--- src/rtl/alu_exec_unit.sv ---
// alu_exec_unit: single-issue ALU execute stage.
// Single-cycle ops (add/sub/logic/compare/shift/lui/jr) answer one cycle
// after acceptance. MUL/MULH/MULHU/DIV/DIVU/REM/REMU iterate one bit per
// cycle and answer DWIDTH+1 cycles after acceptance.
// Ports:
//   i_clk, i_rst             clock, synchronous active-high reset
//   i_valid / o_ready        operation handshake (accepted in IDLE only)
//   i_funct, i_alu_src       op code, operand-B select (1 = sign-extended imm)
//   i_data_rs, i_data_rt     operand A, register operand B
//   i_imm                    immediate
//   i_flush                  aborts any in-flight operation
//   o_valid                  one-cycle result strobe
//   o_value, o_pc            result, jump target (held between strobes)
//   o_change_pc              redirect request, qualified by o_valid
module alu_exec_unit #(
  parameter int DWIDTH    = 32,
  parameter int PC_WIDTH  = 32,
  parameter int IMM_WIDTH = 16
) (
  input  logic                 i_clk,
  input  logic                 i_rst,
  input  logic                 i_valid,
  output logic                 o_ready,
  input  logic [4:0]           i_funct,
  input  logic                 i_alu_src,
  input  logic [DWIDTH-1:0]    i_data_rs,
  input  logic [DWIDTH-1:0]    i_data_rt,
  input  logic [IMM_WIDTH-1:0] i_imm,
  input  logic                 i_flush,
  output logic                 o_valid,
  output logic [DWIDTH-1:0]    o_value,
  output logic [PC_WIDTH-1:0]  o_pc,
  output logic                 o_change_pc
);

  localparam int SHW = $clog2(DWIDTH);
  localparam int CW  = $clog2(DWIDTH + 1);

  typedef enum logic [1:0] {S_IDLE, S_BUSY, S_DONE} state_e;

  typedef enum logic [4:0] {
    F_ADD  = 5'd0,  F_SUB  = 5'd1,  F_AND   = 5'd2,  F_OR   = 5'd3,
    F_NOR  = 5'd4,  F_SLT  = 5'd5,  F_SLTU  = 5'd6,  F_SLL  = 5'd7,
    F_SRL  = 5'd8,  F_SRA  = 5'd9,  F_EQ    = 5'd10, F_NEQ  = 5'd11,
    F_GE   = 5'd12, F_GEU  = 5'd13, F_ADDU  = 5'd14, F_SUBU = 5'd17,
    F_LUI  = 5'd18, F_JR   = 5'd19, F_MUL   = 5'd20, F_MULH = 5'd21,
    F_MULHU= 5'd22, F_DIV  = 5'd23, F_DIVU  = 5'd24, F_REM  = 5'd25,
    F_REMU = 5'd26
  } funct_e;

  state_e                state_q, state_d;
  logic [CW-1:0]         cnt_q, cnt_d;
  logic [4:0]            op_q, op_d;
  logic [DWIDTH-1:0]     hi_q, hi_d, lo_q, lo_d, mc_q, mc_d, a_q, a_d;
  logic                  bz_q, bz_d, negq_q, negq_d, negr_q, negr_d;
  logic [DWIDTH-1:0]     res_q, res_d;
  logic [PC_WIDTH-1:0]   pc_q, pc_d;
  logic                  chg_q, chg_d;
  logic [DWIDTH-1:0]     val_hold_q;
  logic [PC_WIDTH-1:0]   pc_hold_q;
  logic                  chg_hold_q;

  logic [DWIDTH-1:0]     opb, abs_a, abs_b;
  logic [SHW-1:0]        sh;
  logic                  sgn_a, sgn_b, is_iter, is_signed_iter;
  logic [DWIDTH-1:0]     sc_val;
  logic [PC_WIDTH-1:0]   sc_pc;
  logic                  sc_chg;

  logic [DWIDTH:0]       mul_sum, div_sh, div_tr;
  logic [DWIDTH-1:0]     step_hi, step_lo, quo, rem, fin;
  logic [2*DWIDTH-1:0]   prod, prod_n;

  assign opb   = i_alu_src ? {{(DWIDTH-IMM_WIDTH){i_imm[IMM_WIDTH-1]}}, i_imm} : i_data_rt;
  assign sh    = opb[SHW-1:0];
  assign sgn_a = i_data_rs[DWIDTH-1];
  assign sgn_b = opb[DWIDTH-1];
  assign abs_a = sgn_a ? -i_data_rs : i_data_rs;
  assign abs_b = sgn_b ? -opb : opb;
  assign is_iter        = (i_funct >= 5'd20) && (i_funct <= 5'd26);
  assign is_signed_iter = (i_funct == F_MULH) || (i_funct == F_DIV) || (i_funct == F_REM);

  always_comb begin
    sc_val = '0;
    sc_pc  = '0;
    sc_chg = 1'b0;
    case (i_funct)
      F_ADD, F_ADDU: sc_val = i_data_rs + opb;
      F_SUB, F_SUBU: sc_val = i_data_rs - opb;
      F_AND:  sc_val = i_data_rs & opb;
      F_OR:   sc_val = i_data_rs | opb;
      F_NOR:  sc_val = ~(i_data_rs | opb);
      F_SLT:  sc_val[0] = $signed(i_data_rs) < $signed(opb);
      F_SLTU: sc_val[0] = i_data_rs < opb;
      F_SLL:  sc_val = i_data_rs << sh;
      F_SRL:  sc_val = i_data_rs >> sh;
      F_SRA:  sc_val = $signed(i_data_rs) >>> sh;
      F_EQ:   sc_val[0] = i_data_rs == opb;
      F_NEQ:  sc_val[0] = i_data_rs != opb;
      F_GE:   sc_val[0] = $signed(i_data_rs) >= $signed(opb);
      F_GEU:  sc_val[0] = i_data_rs >= opb;
      F_LUI:  sc_val = {i_imm, {(DWIDTH-IMM_WIDTH){1'b0}}};
      F_JR: begin
        sc_pc  = i_data_rs[PC_WIDTH-1:0];
        sc_chg = 1'b1;
      end
      default: ;
    endcase
  end

  // Shared hi/lo datapath: multiply keeps {acc, multiplier} and shifts right;
  // divide keeps {remainder, dividend->quotient} and shifts left.
  always_comb begin
    mul_sum = {1'b0, hi_q} + (lo_q[0] ? {1'b0, mc_q} : '0);
    div_sh  = {hi_q, lo_q[DWIDTH-1]};
    div_tr  = div_sh - {1'b0, mc_q};
    if (op_q >= 5'd23) begin
      if (!div_tr[DWIDTH]) begin
        step_hi = div_tr[DWIDTH-1:0];
        step_lo = {lo_q[DWIDTH-2:0], 1'b1};
      end else begin
        step_hi = div_sh[DWIDTH-1:0];
        step_lo = {lo_q[DWIDTH-2:0], 1'b0};
      end
    end else begin
      step_hi = mul_sum[DWIDTH:1];
      step_lo = {mul_sum[0], lo_q[DWIDTH-1:1]};
    end
    prod   = {step_hi, step_lo};
    prod_n = negq_q ? -prod : prod;
    quo    = negq_q ? -step_lo : step_lo;
    rem    = negr_q ? -step_hi : step_hi;
    case (op_q)
      F_MUL:        fin = prod[DWIDTH-1:0];
      F_MULH:       fin = prod_n[2*DWIDTH-1:DWIDTH];
      F_MULHU:      fin = prod[2*DWIDTH-1:DWIDTH];
      F_DIV, F_DIVU: fin = bz_q ? '1 : quo;
      F_REM, F_REMU: fin = bz_q ? a_q : rem;
      default:      fin = '0;
    endcase
  end

  always_comb begin
    state_d = state_q;
    cnt_d   = cnt_q;
    op_d    = op_q;
    hi_d    = hi_q;
    lo_d    = lo_q;
    mc_d    = mc_q;
    a_d     = a_q;
    bz_d    = bz_q;
    negq_d  = negq_q;
    negr_d  = negr_q;
    res_d   = res_q;
    pc_d    = pc_q;
    chg_d   = chg_q;
    if (i_flush) begin
      state_d = S_IDLE;
    end else begin
      case (state_q)
        S_IDLE: begin
          if (i_valid) begin
            op_d   = i_funct;
            a_d    = i_data_rs;
            bz_d   = (opb == '0);
            hi_d   = '0;
            lo_d   = i_data_rs;
            mc_d   = opb;
            negq_d = 1'b0;
            negr_d = 1'b0;
            cnt_d  = '0;
            if (is_signed_iter) begin
              lo_d   = abs_a;
              mc_d   = abs_b;
              negq_d = sgn_a ^ sgn_b;
              negr_d = sgn_a;
            end
            if (is_iter) begin
              state_d = S_BUSY;
              pc_d    = '0;
              chg_d   = 1'b0;
            end else begin
              state_d = S_DONE;
              res_d   = sc_val;
              pc_d    = sc_pc;
              chg_d   = sc_chg;
            end
          end
        end
        S_BUSY: begin
          hi_d  = step_hi;
          lo_d  = step_lo;
          cnt_d = cnt_q + 1'b1;
          if (cnt_d == CW'(DWIDTH)) begin
            state_d = S_DONE;
            res_d   = fin;
          end
        end
        S_DONE:  state_d = S_IDLE;
        default: state_d = S_IDLE;
      endcase
    end
  end

  always_ff @(posedge i_clk) begin
    if (i_rst) begin
      state_q    <= S_IDLE;
      cnt_q      <= '0;
      op_q       <= '0;
      hi_q       <= '0;
      lo_q       <= '0;
      mc_q       <= '0;
      a_q        <= '0;
      bz_q       <= 1'b0;
      negq_q     <= 1'b0;
      negr_q     <= 1'b0;
      res_q      <= '0;
      pc_q       <= '0;
      chg_q      <= 1'b0;
      val_hold_q <= '0;
      pc_hold_q  <= '0;
      chg_hold_q <= 1'b0;
    end else begin
      state_q <= state_d;
      cnt_q   <= cnt_d;
      op_q    <= op_d;
      hi_q    <= hi_d;
      lo_q    <= lo_d;
      mc_q    <= mc_d;
      a_q     <= a_d;
      bz_q    <= bz_d;
      negq_q  <= negq_d;
      negr_q  <= negr_d;
      res_q   <= res_d;
      pc_q    <= pc_d;
      chg_q   <= chg_d;
      if (o_valid) begin
        val_hold_q <= res_q;
        pc_hold_q  <= pc_q;
        chg_hold_q <= chg_q;
      end
    end
  end

  // A flush or reset in DONE kills the strobe, so outputs only move on o_valid.
  assign o_ready     = (state_q == S_IDLE);
  assign o_valid     = (state_q == S_DONE) && !i_flush && !i_rst;
  assign o_value     = o_valid ? res_q : val_hold_q;
  assign o_pc        = o_valid ? pc_q  : pc_hold_q;
  assign o_change_pc = o_valid ? chg_q : chg_hold_q;

endmodule
--- config.mk ---
export PLATFORM = ihp-sg13g2
export DESIGN_NAME = alu_exec_unit
export DESIGN_NICKNAME = d
export VERILOG_FILES = /design/src/rtl/alu_exec_unit.sv
export SDC_FILE = /design/constraint.sdc
export NUM_CORES = 2
export LEC_CHECK = 0
export ABC_CLOCK_PERIOD_IN_PS = 3450
export BUFFER_PORTS_ARGS = -buffer_cell sg13g2_buf_2
export CORE_MARGIN = 22
export CORE_UTILIZATION = 28
export DETAILED_ROUTE_END_ITERATION = 16
export SETUP_SLACK_MARGIN = 0.05
export SYNTH_ARGS = -nofsm -noshare
export SYNTH_HDL_FRONTEND = slang
export SYNTH_SLANG_ARGS = --single-unit
--- constraint.sdc ---
create_clock -name i_clk -period 3.45 [get_ports i_clk]
set_input_delay 0.1725 -clock i_clk [delete_from_list [all_inputs] [get_ports i_clk]]
set_output_delay 0.1725 -clock i_clk [all_outputs]
set_load 0.005 [all_outputs]
==> summary.txt <==
Worst setup path
  • WP data required: 3.60 ns
  • WP data arrival: 3.86 ns
  • CP Capture Type: flop
  • Crit-path slowest cell: xnor2_1
  • Startpoint types: flop
  • Critical path depth: 28
  • CP max FO: 5
  • Worst r2r path cells: 28
  • Type of the worst setup path: flop to flop
  • CP bufs+invs: 8
  • Largest stage delay on the critical path: 0.20 ns
  • CP top delay family: simple AND/OR/NAND/NOR gates
  • Crit path top cell by count: buf_2

Floorplan
  • Row cnt: 117
  • Die ar.: 241000 sq um
  • Die Width: 491 microns
  • Chip Height: 491 microns
  • Core Box Area: 197000 sq um
  • Io pins: 157
  • Num tapcells: 0
  • Initial core utilization: 28.3%

Routing
  • Drt drc: 0
  • Routed WL per cell: 36.0 microns
  • Final WL: 196000 microns
  • Vias/cell: 6.92
  • DRT iter0 DRCs: 3974
  • Vias: 37641
  • Post-DRT Antenna Nets: 0
  • DR pass1 iterations: 5

Finish
  • # nets final: 5521
  • Area Overhead vs Synth: 15.0%
  • Share of cells above drive strength 1: 8.39%
  • Final instance area: 64200 sq um
  • Ant diodes: 0
  • Fillers: 13395

Timing
  • RSZ-0062 raised after global routing: true
  • Worst-Margin Slew: 0.652 ns
  • Period utilization: 108%
  • Final Hold Vio Count: 0
  • Max Slew Vio Count: 0
  • Setup WS post-layout: -0.263 ns
  • Endpoints failing setup: 28
  • Skew final: 0.0148 ns
  • Minimum clock period: 3.71 ns
  • Achievable clock frequency: 0.269 GHz
  • Max-fanout violation count: 0
  • Rel. slew slack: 74.0%

CTS
  • TritonCTS clock tree: built
  • Max Buffers Root-to-Sink: 3
  • CTS Buf Count: 44
  • Clock sink count: 274
  • Clk root buf: buf_16
  • Skew-Pair Late Insertion Delay: 0.29 ns
  • # H-tree levels: 3
  • Worst-path clk slew: 0.02 ns

Worst hold path
  • Worst Hold Depth: 3
  • HP Class: input port to flop

Power and ir drop
  • Cell Pwr Density: 156 nW/um^2
  • P_leak: 8560 nW
  • Worst IR Drop VDD: 7.23 mV
  • Total power: 10.0 mW

Synthesis
  • Post-synthesis register bit count: 274
  • Main synth FF type: dfrbpq_1
  • Cell taking the most area after synthesis: dfrbpq_1
  • Synthesized instance count: 4658
  • Cell Area, Synth: 55800 sq um
  • Ranking of synthesized cells by area: dfrbpq_1 (24%), a21oi_1 (7.9%), nand2_1 (7.7%)
  • YS warnings: 1
  • Seq/Total Area, Yosys: 24.0%
  • Avg Cell Area, Syn: 12.0 sq um
  • Top cell type's share of synthesized area: 24.0%
  • Distinct cells, synth: 41

Place
  • Post-DP HPWL: 164000 microns
  • Area after DPL: 60400 sq um
  • Routability cong.: 0.669
  • Port bufs: 156

GRT
  • First-pass GRT wire length: 274000 microns
  • Antenna violations before repair: 0
  • Grt total ovfl: 0
  • Vias in the first global route: 34713
  • Pin count of the biggest net entering global routing: 9
  • All-Layer GR Usage: 10.0%

Status
  • Outcome: finished, violations left
  • Failing checks: setup timing

Run
  • Max cap viols: 0
==> layer usage <==
| metal | GRT usage, % | vias to the layer above | share of wire [%] | wire length (microns) |
|---|---|---|---|---|
| Metal5 | 0.404 | - | 1.8 | 3540 |
| Metal4 | 1.30 | 200 | 11 | 21600 |
| Metal2 | 22.7 | 17460 | 43 | 83700 |
| Metal1 | - | 17360 | - | - |
| Metal3 | 16.2 | 2621 | 44 | 86600 |
==> layout make-up <==
type | count | area [sq um] | area share [%]
Multi-Input combinational cell | 3601 | 36800 | 57.3
Sequential cell | 274 | 13400 | 20.9
Timing Repair Buffer | 1094 | 8940 | 13.9
Clock buffer | 50 | 2270 | 3.53
Tie cell | 274 | 1990 | 3.10
Inverter | 142 | 786 | 1.22
Clock inverter | 1 | 5.44 | 0.00848
==> flip-flops by register name (all words and copies together), names as in the netlist <==
| name | flops |
|---|---|
| negr_q | 1 |
| negq_q | 1 |
| state_q | 2 |
| lo_q | 32 |
| chg_q | 1 |
| val_hold_q | 32 |
| cnt_q | 6 |
| pc_q | 32 |
| mc_q | 32 |
| hi_q | 32 |
| res_q | 32 |
| op_q | 5 |
| bz_q | 1 |
| chg_hold_q | 1 |
| a_q | 32 |
| pc_hold_q | 32 |
==> kinds of logic (layout without fill, tap and decap cells) <==
| family | count (synthesis) | count (layout) | synth area share (%) |
|---|---|---|---|
| AO/OA/AOI/OAI | 1298 | 1298 | 23.4 |
| XOR/XNOR | 282 | 282 | 7.33 |
| buffers and inverters | 782 | 1287 | 10.9 |
| flip-flops | 274 | 274 | 24.0 |
| multiplexers | 203 | 203 | 6.99 |
| other | 1 | 274 | 0.0130 |
| AND/OR/NAND/NOR | 1818 | 1818 | 27.3 |
==> layout by cell type (no fill, tap or decap), types with 5 or more instances in the layout <==
cell	count
buf_1	806
nand2_1	582
a21oi_1	458
o21ai_1	444
nor2_1	417
tiehi	274
dfrbpq_1	269
buf_2	244
xnor2_1	225
mux2_1	191
and2_1	153
a22oi_1	143
inv_1	138
a221oi_1	128
nand3_1	127
nor3_1	98
a21o_1	95
nand2b_1	74
nor2b_1	63
xor2_1	57
or2_1	55
nand4_1	54
buf_16	50
nor4_1	37
a21oi_2	30
buf_8	26
and3_1	25
nor2_2	25
nand3b_1	20
or3_1	17
buf_4	17
nor3_2	14
nor4_2	14
nand2_2	13
mux4_1	11
and4_1	10
or4_1	8
dfrbpq_2	5
==> worst min-delay path, delay by kind of cell <==
| family | cells | cell delay, ns |
|---|---|---|
| buffers and inverters | 1 | 0.10 |
| and+or+nand+nor | 1 | 0.05 |
| AOI/OAI and AO/OA | 1 | 0.05 |
==> through the flow <==
stage	std cells	util [%]	setup slack (ns)	hold WS, ns	TNS [ns]
3_5_place_dp	5286	30.6	-0.217	0.286	-1.96
5_1_grt	5436	32.5	-0.431	0.0194	-10.33
6_report	5436	32.5	-0.263	0.124	-3.40
4_1_cts	5408	32.1	0.00752	0.0437	0
3_3_place_gp	5286	30.6	-0.148	0.284	-0.631
2_1_floorplan	4931	-	0.0282	0.262	0
==> final timing paths <==
check | startpoint | end | slack [ns]
min reg2reg | chg_q | chg_q | 0.29
max | mc_q[0] | res_q[12] | -0.26
min | i_funct[4] | op_q[4] | 0.12
max reg2reg | mc_q[0] | res_q[12] | -0.26
==> what timing repair did <==
item / CTS / global route
hold endpoints to repair: 1 / 0
setup buffers: 70 / 36
gates resized for setup: 45 / 112
gates cloned: 0 / 0
hold buffers: 1 / 0
endpoints found under the setup margin: 29 / 36
pin swaps: 47 / 91
==> synthesized netlist by cell type (all sizes together), types with 8 or more instances <==
cell type and instances:
o21ai 444, a21o 95, and4 11, nand3 127
or4 8, nand3b 20, nor2 442, nand4 54
nor3 112, and3 26, or3 18, nand2 595
dfrbpq 274, a221oi 128, xor2 57, xnor2 225
mux2 192, a21oi 488, nand2b 76, inv 142
nor2b 67, a22oi 143, buf 640, mux4 11
or2 56, nor4 51, and2 155
==> where the power goes <==
part           total, mW  internal, mW  switching (mW)
combinational       2.37         0.868            1.50
sequential          4.48          4.42          0.0587
clock               3.17          2.11            1.06
Power figures use the tool's default switching activity.
